===== src/rtl/pixel_result_writer.sv =====
// pixel_result_writer: buffers solver results in a small FIFO, drains them as Avalon-MM writes and pulses tile_done per completed tile
module pixel_result_writer #(
  parameter int FIFO_DEPTH_BITS = 2,
  parameter logic [31:0] BASE_ADDR = 32'h0000_0000
) (
  input  logic        clock,
  input  logic        reset,
  input  logic [31:0] in_addr,
  input  logic [15:0] in_data,
  input  logic        in_valid,
  output logic        in_ready,
  input  logic        cfg_wr_en,
  input  logic [15:0] cfg_tile_pixels,
  output logic [31:0] avm_address,
  output logic [15:0] avm_writedata,
  output logic        avm_write,
  input  logic        avm_waitrequest,
  output logic        tile_done,
  output logic        busy
);
  localparam int DEPTH = 1 << FIFO_DEPTH_BITS;
  logic [31:0] mem_addr [DEPTH];
  logic [15:0] mem_data [DEPTH];
  logic [FIFO_DEPTH_BITS-1:0] wr_ptr, rd_ptr;
  logic [FIFO_DEPTH_BITS:0] occ;
  logic [15:0] count, tile_pixels;
  logic [31:0] head_addr;
  logic empty, push, pop;
  // occupancy never exceeds DEPTH, so its MSB alone marks full
  always_comb begin
    empty = occ == '0;
    in_ready = !occ[FIFO_DEPTH_BITS];
    push = in_valid && in_ready;
    avm_write = !empty;
    pop = avm_write && !avm_waitrequest;
    head_addr = mem_addr[rd_ptr];
    avm_address = empty ? '0 : BASE_ADDR + {head_addr[30:0], 1'b0};
    avm_writedata = empty ? '0 : mem_data[rd_ptr];
    busy = !empty || count != '0;
  end
  always_ff @(posedge clock)
    if (push) begin
      mem_addr[wr_ptr] <= in_addr;
      mem_data[wr_ptr] <= in_data;
    end
  always_ff @(posedge clock) begin
    if (reset) begin
      wr_ptr <= '0;
      rd_ptr <= '0;
      occ <= '0;
    end else begin
      wr_ptr <= push ? wr_ptr + FIFO_DEPTH_BITS'(1) : wr_ptr;
      rd_ptr <= pop ? rd_ptr + FIFO_DEPTH_BITS'(1) : rd_ptr;
      occ <= push && !pop ? occ + (FIFO_DEPTH_BITS+1)'(1) :
             pop && !push ? occ - (FIFO_DEPTH_BITS+1)'(1) : occ;
    end
  end
  // a config load takes priority over counting a same-cycle pop
  always_ff @(posedge clock) begin
    if (reset) begin
      count <= '0;
      tile_pixels <= '0;
      tile_done <= 1'b0;
    end else begin
      tile_done <= 1'b0;
      if (cfg_wr_en) begin
        tile_pixels <= cfg_tile_pixels;
        count <= '0;
      end else if (pop) begin
        if (tile_pixels != '0 && count + 16'd1 == tile_pixels) begin
          count <= '0;
          tile_done <= 1'b1;
        end else begin
          count <= count + 16'd1;
        end
      end
    end
  end
endmodule

===== config.mk =====
export PLATFORM = asap7
export DESIGN_NAME = pixel_result_writer
export DESIGN_NICKNAME = d
export VERILOG_FILES = /design/src/rtl/pixel_result_writer.sv
export SDC_FILE = /design/constraint.sdc
export NUM_CORES = 1
export LEC_CHECK = 0
export ABC_AREA = 1
export ABC_CLOCK_PERIOD_IN_PS = 270
export BUFFER_PORTS_ARGS = -buffer_cell BUFx4_ASAP7_75t_R
export CAP_MARGIN = 10
export CELL_PAD_IN_SITES_DETAIL_PLACEMENT = 1
export CELL_PAD_IN_SITES_GLOBAL_PLACEMENT = 1
export CORE_MARGIN = 0.5
export CORE_UTILIZATION = 34
export CORNER = BC
export DETAILED_ROUTE_END_ITERATION = 8
export GPL_TIMING_DRIVEN = 0
export PLACE_DENSITY_LB_ADDON = 0.1
export SETUP_SLACK_MARGIN = 20.0
export SKIP_CTS_REPAIR_TIMING = 1
export SYNTH_ARGS = -nofsm -noshare
export SYNTH_HDL_FRONTEND = slang
export SYNTH_SLANG_ARGS = --single-unit

===== constraint.sdc =====
# times in ps, capacitances in fF
create_clock -name clock -period 270 [get_ports clock]
set_clock_uncertainty 10 [all_clocks]
set_input_delay 67.5 -clock clock [delete_from_list [all_inputs] [get_ports clock]]
set_output_delay 67.5 -clock clock [all_outputs]
set_load 2 [all_outputs]

==> results.txt, run 1 <==
The run finished, with violations left. The checks that failed: setup timing. The worst setup path is launched from a flip-flop. The total DRC errors in the routed layout came out at 0. The worst hold-check slack came out at 10.9 ps. In the final layout, the share of cells above drive strength 1 is 0.330. The synthesized design contains 230 register bits.

The clock buffer count from CTS is 15. The max-slew headroom at the worst pin came out at 0.792. For this run, the number of Yosys warnings is 1. 0 antenna diodes ended up in the layout.

Setup repair after global routing could not meet its margin everywhere. The leftover overflow at the end of global routing came out at 0. After filler insertion, the fill cell instance count of the layout stands at 2935.

The floorplan die width came out at 23.0 µm. The tree is rooted in a BUFx8. The total wire length after detailed routing came out at 4200 µm.

The CTS clock-pin slew for the worst setup and hold paths is 14 ps. The number of buffers added on ports came out at 117. The overall die area came out at 531 µm². For this run, global-route usage on M2 was measured as 0.242. The final setup violation count is 48. The type of destination of the critical path is a primary output. TritonCTS built the clock tree. Summing over every cut layer, the via total after detailed routing is 11778. The sequential fraction of the synthesis area is 0.406. The via count of the first global-routing pass is 10960.

The worst-margin pin slew came out at 66.6 ps. For this run, the total global-route usage over all layers was measured as 0.0923. The routed wire length on M3 came out at 1900 µm.

In the layout the commonest cells are 289 x AO21x1, 221 x DFFHQNx1, 162 x NAND2x1. After routing the design area is 198 µm². A synthesized cell averages 0.127 µm². The tightest min-delay check is of the in -> reg type.

The maximum fanout along the worst path is 7. The global routing M3 resource utilization came out at 0.176. The global-route wire length before repair came out at 6150 µm.

The final weighted congestion in routability-driven placement is 0.547. In this run the number of H-tree levels came out at 1. After detailed routing, the average wire length per cell comes to 2.51 µm. The post-synthesis instance total came out at 1302.

The number of pins exceeding their max-slew limit in the final report is 0. The worst path arrival time is 228 ps. The final clock period utilization by the worst path came out at 1.13. The number of hold violations in the final report is 0. The worst-case clock buffer depth is 3.

In the final timing run, aggregate negative setup slack is -1432 ps. The number of different library cells used by synthesis comes to 28. The total iterations of the first detailed-routing run came out at 4. The library cell used most frequently in the layout, excluding fill and tap cells, is AO21x1. In this run the standard cell core region covers 481 µm². The leakage power of the design is 129 nW. For this run, the post-layout net count is 1571. The number of standard-cell rows in the floorplan came out at 81. After layout, the worst setup slack is -35.5 ps. The height of the die came out at 23.0 µm. The category of the critical setup timing path is reg -> out. After detailed routing, the wire length on M2 is 2000 µm.

The tree built by TritonCTS fans out to 230 sinks. Entering global routing, the biggest net connects 24 pins. Detailed routing placed a total of 205 µm of wire on M4. The layout overhead on the synthesized area came out at 19.9%. Max-cap violations in this run came to 0. The global routing M4 resource utilization came out at 0.0157.

The placement-stage cell area came out at 182 µm². The finished layout holds 1672 standard cells, fillers aside. The required time of the worst setup path came out at 193 ps.

The placed cell count came out at 1581. The average via count per standard cell is 7.04. 121 I/O pins were placed. The number of nets in the synthesized netlist is 1372. In this run the most used layer during global routing was M2. The upper clock frequency limit is 3270 MHz.

After the first detailed-routing iteration, the DRC count stood at 169. The post-detailed-route count of antenna-violating nets is 0. The effective utilization at floorplan is 0.344.

Power spread over the standard cell area amounts to 35600 nW/µm². The HPWL after detailed placement is 3020 µm. After layout, the minimum clock period comes to 305 ps. The clock latency at the later pin of the worst-skew pair came out at 66 ps.

The worst-case IR drop observed on VDD is 16.1 mV. The post-synth design cell area came out at 165 µm². Before CTS, the worst setup slack after placement is -21.1 ps.
## synth_stat cells
cell,n,area share
FAx1,1,0.0012
OR4x1,6,0.0037
NAND3x2,1,0.0018
NAND2x1,168,0.089
BUFx6f,3,0.0026
OR2x2,1,0.00053
NAND2x2,4,0.0035
XOR2x1,2,0.0021
OR5x1,1,0.00071
OAI21x1,26,0.018
AO21x1,289,0.15
NAND3x1,8,0.0078
BUFx4f,1,0.00071
TIELOx1,1,0.00026
AND3x1,11,0.0058
DFFHQNx1,230,0.41
NOR2x1,154,0.082
OA21x2,123,0.076
XOR2x2,11,0.011
XNOR2x2,3,0.0029
OA211x2,4,0.0028
BUFx2,89,0.039
NOR2x2,5,0.0044
INVx2,1,0.00035
AOI21x1,78,0.055
AND2x2,14,0.0074
NOR3x1,7,0.0068
INVx1,60,0.016
## registers in the layout, summed over array words and instances (netlist names), named ones only
signal,count
wr_ptr,2
rd_ptr,2
occ,3
mem_data,64
tile_pixels,16
tile_done,1
mem_addr,124
count,16
## final timing paths
check | startpoint | endpoint | slack (ps) | cells past startpoint
max reg2reg | count[0] | count[8] | 5 | 14
min reg2reg | mem_data[0][10] | mem_data[0][10] | 35 | 2
max | flip-flop | avm_writedata[13] | -35 | 7
min | cfg_tile_pixels[8] | tile_pixels[8] | 11 | 2
## worst max-delay path: stages (launching register included)
cell and delay [ps]:
DFFHQNx1 48, INVx2 12, BUFx6f 20, BUFx4f 18, AO21x1 16, AO21x1 18, AOI21x1 8, BUFx4 19
## cells by family after synthesis
family,Yosys count,synth area share
AO/OA/AOI/OAI,520,0.305
other,1,0.000265
XOR/XNOR,16,0.0157
AND/OR/NAND/NOR,380,0.213
adder cells (fa/ha/maj),1,0.00124
buffers and inverters,154,0.0588
flip-flops,230,0.406
## report_power, final
part           total (mW)  switching, mW  internal, mW
clock network        1.01          0.495         0.512
logic                3.32           1.48          1.84
registers            2.73          0.400          2.33
total                7.06           2.37          4.69
## final cells by class
class | instances | area, µm² | area share
clock inverters | 5 | 0.744 | 0.00375
clock buffers | 21 | 4.94 | 0.0249
repair buffers | 182 | 19.0 | 0.0958
flip-flops and latches | 230 | 67.2 | 0.339
tie cells | 1 | 0.0437 | 0.000221
multi-input cells | 917 | 89.2 | 0.450
plain buffers | 93 | 9.40 | 0.0475
inverters | 61 | 2.87 | 0.0145
well taps | 162 | 4.72 | 0.0238
## layer usage
layer	part of all wire	vias up
M7	0	-
M4	0.049	71
M6	0	0
M5	0.022	0
M2	0.48	6618
M3	0.45	375
M1	-	4714
## stage by stage
step,total power [mW],utilization
5_1_grt,7.30,0.412
4_1_cts,6.84,0.390
3_5_place_dp,5.85,0.379
2_1_floorplan,5.05,-
6_report,7.06,0.412
3_3_place_gp,5.83,0.379
Note: power is estimated with default switching activity, not from simulation.
==> run 2: changes to the inputs <==
--- a/config.mk
+++ b/config.mk
@@ -7,8 +7,8 @@
 export LEC_CHECK = 0
 export ABC_AREA = 1
 export ABC_CLOCK_PERIOD_IN_PS = 270
-export BUFFER_PORTS_ARGS = -buffer_cell BUFx4_ASAP7_75t_R
-export CAP_MARGIN = 10
+export BUFFER_PORTS_ARGS = -buffer_cell BUFx2_ASAP7_75t_R
+export CAP_MARGIN = 40
 export CELL_PAD_IN_SITES_DETAIL_PLACEMENT = 1
 export CELL_PAD_IN_SITES_GLOBAL_PLACEMENT = 1
 export CORE_MARGIN = 0.5
==> results.txt, run 2 (synthesis results as in run 1) <==
The run finished, with violations left. The checks that failed: setup timing. The share of cells above drive strength 1 is 0.332 (+0.00110).

The routing layer with the top usage in global route is M2. The smallest setup slack after layout was -32.7 ps (+2.76 ps). The max-slew headroom at the worst pin is 0.784 (-0.00801).

The slack of the worst reg-to-reg path is 6 ps (about the same). The accumulated negative setup slack is -1307 ps (+125 ps). The final clock period utilization by the worst path is 1.12 (-0.0102).

The total power after layout came out at 6.97 mW (-1.3%). In this run the critical register-to-register path is captured at count[4]. The clock latency at the later pin of the worst-skew pair came out at 65 ps (about the same). The worst path arrival time was 225 ps (-3 ps). The cell sitting at the root of the clock tree is a BUFx8. The net count reported at finish was 1574 (+0.19%). The worst hold path stage count is 2 (unchanged). The via count of the first global-routing pass came out at 10917 (-0.39%). The largest registers in the layout are mem_addr (124), mem_data (64). The final cell count without fillers is 1673 (+0.060%).

The number of hold violations in the final report is 0 (unchanged). The floorplan die width was 23.0 µm (unchanged). The M2 usage in global routing came out at 0.242 (-0.000365).

The reported max-cap violation count is 0 (unchanged). The global routing M4 resource utilization came to 0.0169 (+0.00124). The final setup violation count was 48 (unchanged).

The time the final worst path needs with I/O delays and setup came to 303 ps (-2.76 ps). The maximum fanout along the worst path came out at 10 (+3). The layout overhead on the synthesized area is 17.9%.

The maximum number of pins on one net before global-route repair came out at 23 (-4.2%). The overall die area is 531 µm² (unchanged). Leaving out fill and tap cells, the most frequent cells in the layout are 289 x AO21x1, 222 x DFFHQNx1, 161 x NAND2x1. The number of standard-cell rows in the floorplan is 81 (unchanged). The height of the die came out at 23.0 µm (unchanged).

The flip-flop count of the largest register, all copies and words added came out at 124 (unchanged). The number of antenna cells inserted is 0 (unchanged). The post-detailed-route count of antenna-violating nets is 0 (unchanged). The number of buffers added on ports is 117 (unchanged).

The per-cell routed wire length is 2.56 µm (+2.0%). The placed cell count is 1581 (unchanged). The total DRC errors in the routed layout is 0 (unchanged). Setup repair after global routing could not meet its margin everywhere.

The critical path in this run is classified as reg -> out. The deepest level of the CTS H-tree came out at 1 (unchanged). The power density normalized to cell area is 35800 nW/µm² (+0.37%). The register with the most flip-flops is mem_addr. The violation count after the first detailed-routing iteration is 182 (+7.7%). The worst-margin pin slew came out at 69.1 ps (+2.56 ps). The library cell used most frequently in the layout, excluding fill and tap cells, is AO21x1. The global routing M3 resource utilization came out at 0.176 (+0.000337). The average via count per standard cell came out at 7.09 (+0.70%). The clock buffer count from CTS was 15 (unchanged). The HPWL after detailed placement is 3020 µm (about the same).

The path category of the worst min-delay check is in -> reg. The startpoint identified for the worst hold timing path is cfg_tile_pixels[5]. The path with the worst hold slack has its endpoint at tile_pixels[5]. The peak supply drop is 16.6 mV (+2.8%).

The clock sink total is 230 (unchanged). The startpoint identified for the worst register-to-register timing path is count[0]. STA classifies the critical path endpoint as a primary output. TritonCTS built the clock tree.

The core region area was 481 µm² (unchanged). The global-route wire length before repair is 6150 µm (about the same). The worst-case clock buffer depth came out at 3 (unchanged). STA classifies the critical path startpoint as a flip-flop. The upper clock frequency limit came out at 3300 MHz (+0.91%). The routed via count came out at 11867 (+0.76%). The final weighted congestion in routability-driven placement is 0.546 (-0.15%).

The CTS clock-pin slew for the worst setup and hold paths is 17 ps (+3 ps). The total wire length after detailed routing is 4290 µm (+2.1%). The number of pins exceeding their max-slew limit in the final report is 0 (unchanged).

The effective utilization at floorplan came out at 0.344 (unchanged). The global-route total usage across every layer is 0.0926 (+0.000276). The leakage power of the design came out at 126 nW (-2.7%).

The required time of the worst setup path came out at 193 ps (about the same). The count of cells along the worst register-to-register path is 12 (-2). The leftover overflow at the end of global routing was 0 (unchanged). The worst setup timing slack at the placement stage is -16.8 ps (+4.36 ps). The total iterations of the first detailed-routing run is 4 (unchanged). The number of placed I/O pins is 121 (unchanged).
==> run 2: cell types whose count changed in the layout (fill, tap and decap cells not counted), moves of 2 or more <==
| cell | change |
|---|---|
| BUFx4f | -40 |
| INVx3 | +2 |
| BUFx3 | +45 |
| BUFx2 | +75 |
| BUFx4 | -79 |
==> run 2: through the flow <==
stage	instance area (µm²)	util	hold slack, ps
after floorplan	165	-	34.0
after global routing	195	0.405	2.74
after global placement	179	0.371	34.8
after CTS	184	0.383	4.00
after detailed placement	179	0.371	34.8
final	195	0.405	6.10
==> run 2: power breakdown <==
group | internal [mW] | leakage [nW] | switching, mW | total (mW)
registers | 2.33 | 34.8 | 0.400 | 2.73
clock network | 0.554 | 5.43 | 0.476 | 1.03
logic | 1.74 | 85.7 | 1.47 | 3.21
==> run 2: worst max-delay path, stage by stage, from the launching register on <==
cell	delay (ps)
DFFHQNx1	49
INVx2	12
BUFx6f	19
BUFx12f	17
AO21x1	16
AO21x1	19
AOI21x1	11
BUFx3	16
==> run 2: routing by layer <==
layer | vias up | wire length [µm]
M7 | - | 0
M1 | 4718 | -
M3 | 431 | 1930
M2 | 6648 | 2030
M4 | 70 | 217
M5 | 0 | 110
M6 | 0 | 0
==> run 2: final cells by class <==
type | instances | area (µm²)
plain buffers | 93 | 9.40
multi-input cells | 917 | 89.3
clock inverters | 4 | 0.292
repair buffers | 185 | 15.7
tie cells | 1 | 0.0437
well taps | 162 | 4.72
clock buffers | 20 | 5.31
inverters | 61 | 2.89
fillers | 2957 | 286
flip-flops and latches | 230 | 67.2
==> run 2: worst max-delay path by stage <==
stage,to,cells after the start
6_report,avm_address[25],7
5_1_grt,avm_address[25],7
4_1_cts,avm_address[29],6
3_5_place_dp,avm_writedata[1],6
3_3_place_gp,avm_writedata[1],6
2_1_floorplan,count[6],11
==> run 3: changes to the inputs <==
--- a/config.mk
+++ b/config.mk
@@ -5,7 +5,6 @@
 export SDC_FILE = /design/constraint.sdc
 export NUM_CORES = 1
 export LEC_CHECK = 0
-export ABC_AREA = 1
 export ABC_CLOCK_PERIOD_IN_PS = 270
 export BUFFER_PORTS_ARGS = -buffer_cell BUFx2_ASAP7_75t_R
 export CAP_MARGIN = 40
==> results.txt, run 3 <==
The worst-margin pin slew is 52.3 ps (-16.8 ps). For this design, the slowest cell found on the critical path is DFFHQNx1. The HPWL after detailed placement was 2820 µm (-6.5%). The deepest level of the CTS H-tree was 1 (unchanged).

The post-synthesis instance total was 1280 (-1.7%). The largest registers in the layout are mem_addr (124), mem_data (64). The layout overhead on the synthesized area came out at 15.6%.

The per-cell routed wire length came out at 2.51 µm (-2.0%). The maximum number of pins on one net before global-route repair is 22 (-4.3%). The global-route wire length before repair was 6000 µm (-2.4%). The area share of the largest cell type after synthesis is 0.417 (+0.0113).

Yosys attributes the largest share of cell area to DFFHQNx1 42%, NOR2x1 11%, AO21x1 10%, OA211x2 8.2%, NAND2x1 6.5%. The height of the die is 22.7 µm (-1.3%). The number of distinct standard cells referenced by the synthesized netlist is 32 (+14%).

The number of placed I/O pins is 121 (unchanged). The final setup violation count came out at 66 (+38%). The reported max-cap violation count came out at 0 (unchanged).

The sequential fraction of the synthesis area is 0.417 (+0.0113). The worst path arrival time came out at 224 ps (about the same). The path category of the worst min-delay check is in -> reg. STA classifies the critical path startpoint as a flip-flop. The total power after layout was 6.66 mW (-4.5%). The number of buffers added on ports is 118 (+0.85%). The total wire length after detailed routing came out at 4040 µm (-5.9%).

The number of nets in the synthesized netlist is 1350 (-1.6%). The cell type with the highest aggregate area in the netlist is DFFHQNx1. For this run, the leading register cell type out of synthesis is DFFHQNx1. The clock latency at the later pin of the worst-skew pair came out at 63 ps (about the same). The worst setup timing slack at the placement stage was -26.4 ps (-9.62 ps).

The startpoint identified for the worst register-to-register timing path is count[3]. The number of pins exceeding their max-slew limit in the final report is 0 (unchanged). The final cell count without fillers is 1607 (-3.9%). The flip-flop count of the largest register, all copies and words added is 124 (unchanged). The slack of the worst reg-to-reg path came out at -21 ps (-27 ps). The core region area came out at 468 µm² (-2.7%). The clock sink total is 230 (unchanged). The global-route total usage across every layer came to 0.0929 (+0.000329).

The upper clock frequency limit came out at 3320 MHz (+0.43%). Among the stages of the critical path, the cell type that occurs most often is BUFx12f. The leftover overflow at the end of global routing is 0 (unchanged). The average via count per standard cell is 7.06 (-0.46%). The placed cell count is 1558 (-1.5%).

Among all cell types in the netlist, the one instantiated most often is DFFHQNx1. The area occupied by multi-input gates is 81.0 µm² (-9.3%). The number of standard-cell rows in the floorplan is 80 (-1.2%).

The net count reported at finish is 1510 (-4.1%). The leakage power of the design came out at 121 nW (-3.8%). The root buffer cell chosen for the clock tree is BUFx8. The number of antenna cells inserted is 0 (unchanged). The post-synth design cell area is 161 µm² (-2.7%). The floorplan die width came to 22.7 µm (-1.3%). The critical path buffer and inverter count is 4 (unchanged). The final clock period utilization by the worst path came out at 1.12 (-0.00484). The effective utilization at floorplan came out at 0.344 (about the same). The post-detailed-route count of antenna-violating nets came to 0 (unchanged). The endpoint identified for the worst register-to-register timing path is count[15]. The signal on the critical path passes through BUFx6f, BUFx12f, BUFx12f, NAND2x1, OA211x2, OA21x2, BUFx3. The overall die area is 517 µm² (-2.6%). The maximum fanout along the worst path is 10 (unchanged). The checks that failed: setup timing. The delay contributed by the slowest stage of the critical path came to 39 ps (-9 ps). The CTS tree is built.

The worst-case clock buffer depth is 3 (unchanged). The peak supply drop came out at 14.8 mV (-10%). The launch point of the worst hold path is reset. The required time of the worst setup path is 193 ps (about the same).

The critical path in this run is classified as reg -> out. The time the final worst path needs with I/O delays and setup is 301 ps (-1.31 ps). The combined flip-flop and latch cell area came out at 67.1 µm² (-0.15%). The worst hold path stage count came out at 2 (unchanged). The clock buffer count from CTS came to 15 (unchanged).

The number of hold violations in the final report came out at 0 (unchanged). Counting instances in the post-synthesis netlist gives the leading cell types as 230 x DFFHQNx1, 198 x NOR2x1, 191 x AO21x1. The share of synthesized flip-flops with an asynchronous set or reset is 0 (unchanged). The share of cells above drive strength 1 came out at 0.348 (+0.0167).

Setup repair after global routing could not meet its margin everywhere. mem_addr holds more flip-flops than any other register. The power density normalized to cell area is 35800 nW/µm² (+0.13%). The number of filler cells placed in the layout is 2887 (-2.4%). The total DRC errors in the routed layout came out at 0 (unchanged). The synthesized flop and latch total came to 230 (unchanged). The final weighted congestion in routability-driven placement is 0.549 (+0.38%). The violation count after the first detailed-routing iteration came out at 186 (+2.2%).

In the layout the commonest cells are 229 x DFFHQNx1, 197 x NOR2x1, 190 x AO21x1. The via count of the first global-routing pass is 10669 (-2.3%). The count of cells along the worst register-to-register path is 10 (-2). The CTS clock-pin slew for the worst setup and hold paths came out at 15 ps (-2 ps). The total iterations of the first detailed-routing run was 4 (unchanged). The routed via count came out at 11346 (-4.4%). STA classifies the critical path endpoint as a primary output. The yosys synthesis warning count is 1 (unchanged).

The max-slew headroom at the worst pin is 0.837 (+0.0526). The leading cell type in the layout, fill and taps excluded is DFFHQNx1. The smallest setup slack after layout came out at -31.4 ps (+1.31 ps).

The flow ran to the end, but the final reports show violations. In this design, the largest share of critical-path delay is due to buffers and inverters. The mean post-synth cell area is 0.126 µm² (-1.0%).

The path with the worst hold slack has its endpoint at rd_ptr[1].
==> run 3: final cells by class <==
class,count,area share
buffer,103,0.0574
clock buffer,24,0.0295
inverter,122,0.0290
multi-input combinational,824,0.436
sequential,230,0.361
tap,160,0.0251
tie,1,0.000235
timing repair buffer,143,0.0620
==> run 3: routing by layer <==
layer	wire length (µm)	vias to the layer above	GRT usage
M1	-	4545	-
M2	1860	6365	0.235
M3	1880	348	0.185
M4	207	88	0.0176
M5	81	0	0.0146
M6	0	0	0
M7	0	-	0
==> run 3: worst max-delay path by stage <==
stage / cells after the start / endpoint / from
after global placement: 9 / tile_done / count[2]
after CTS: 7 / avm_writedata[2] / occ[2]
after detailed placement: 9 / tile_done / count[2]
after floorplan: 9 / tile_done / count[3]
final: 7 / avm_writedata[3] / flip-flop
after global routing: 6 / avm_writedata[8] / flip-flop
==> run 3: cell families (layout without fill, tap and decap cells) <==
group | Yosys count | after routing | synth area share
compound gates | 373 | 373 | 0.231
xor+xnor | 28 | 28 | 0.0282
fa+ha+maj | 1 | 1 | 0.00127
buf+inv | 225 | 392 | 0.0822
flops | 230 | 230 | 0.417
other cells | 1 | 1 | 0.000272
simple gates | 422 | 422 | 0.239
==> run 3: stage by stage <==
stage / instance area (µm²) / util / hold slack (ps) / setup TNS (ps)
floorplan: 161 / - / 35.6 / -50.0
global placement: 174 / 0.372 / 36.8 / -531
detailed placement: 174 / 0.372 / 37.7 / -531
CTS: 180 / 0.384 / 6.81 / -3627
global route: 186 / 0.397 / 5.03 / -2172
finish: 186 / 0.397 / 6.86 / -1641
==> run 3: report_power, final <==
part	total, mW	internal (mW)	switching, mW	leakage [nW]
Sequential	2.78	2.33	0.444	35.4
Clock	1.02	0.550	0.466	5.26
Combinational	2.86	1.64	1.22	80.5
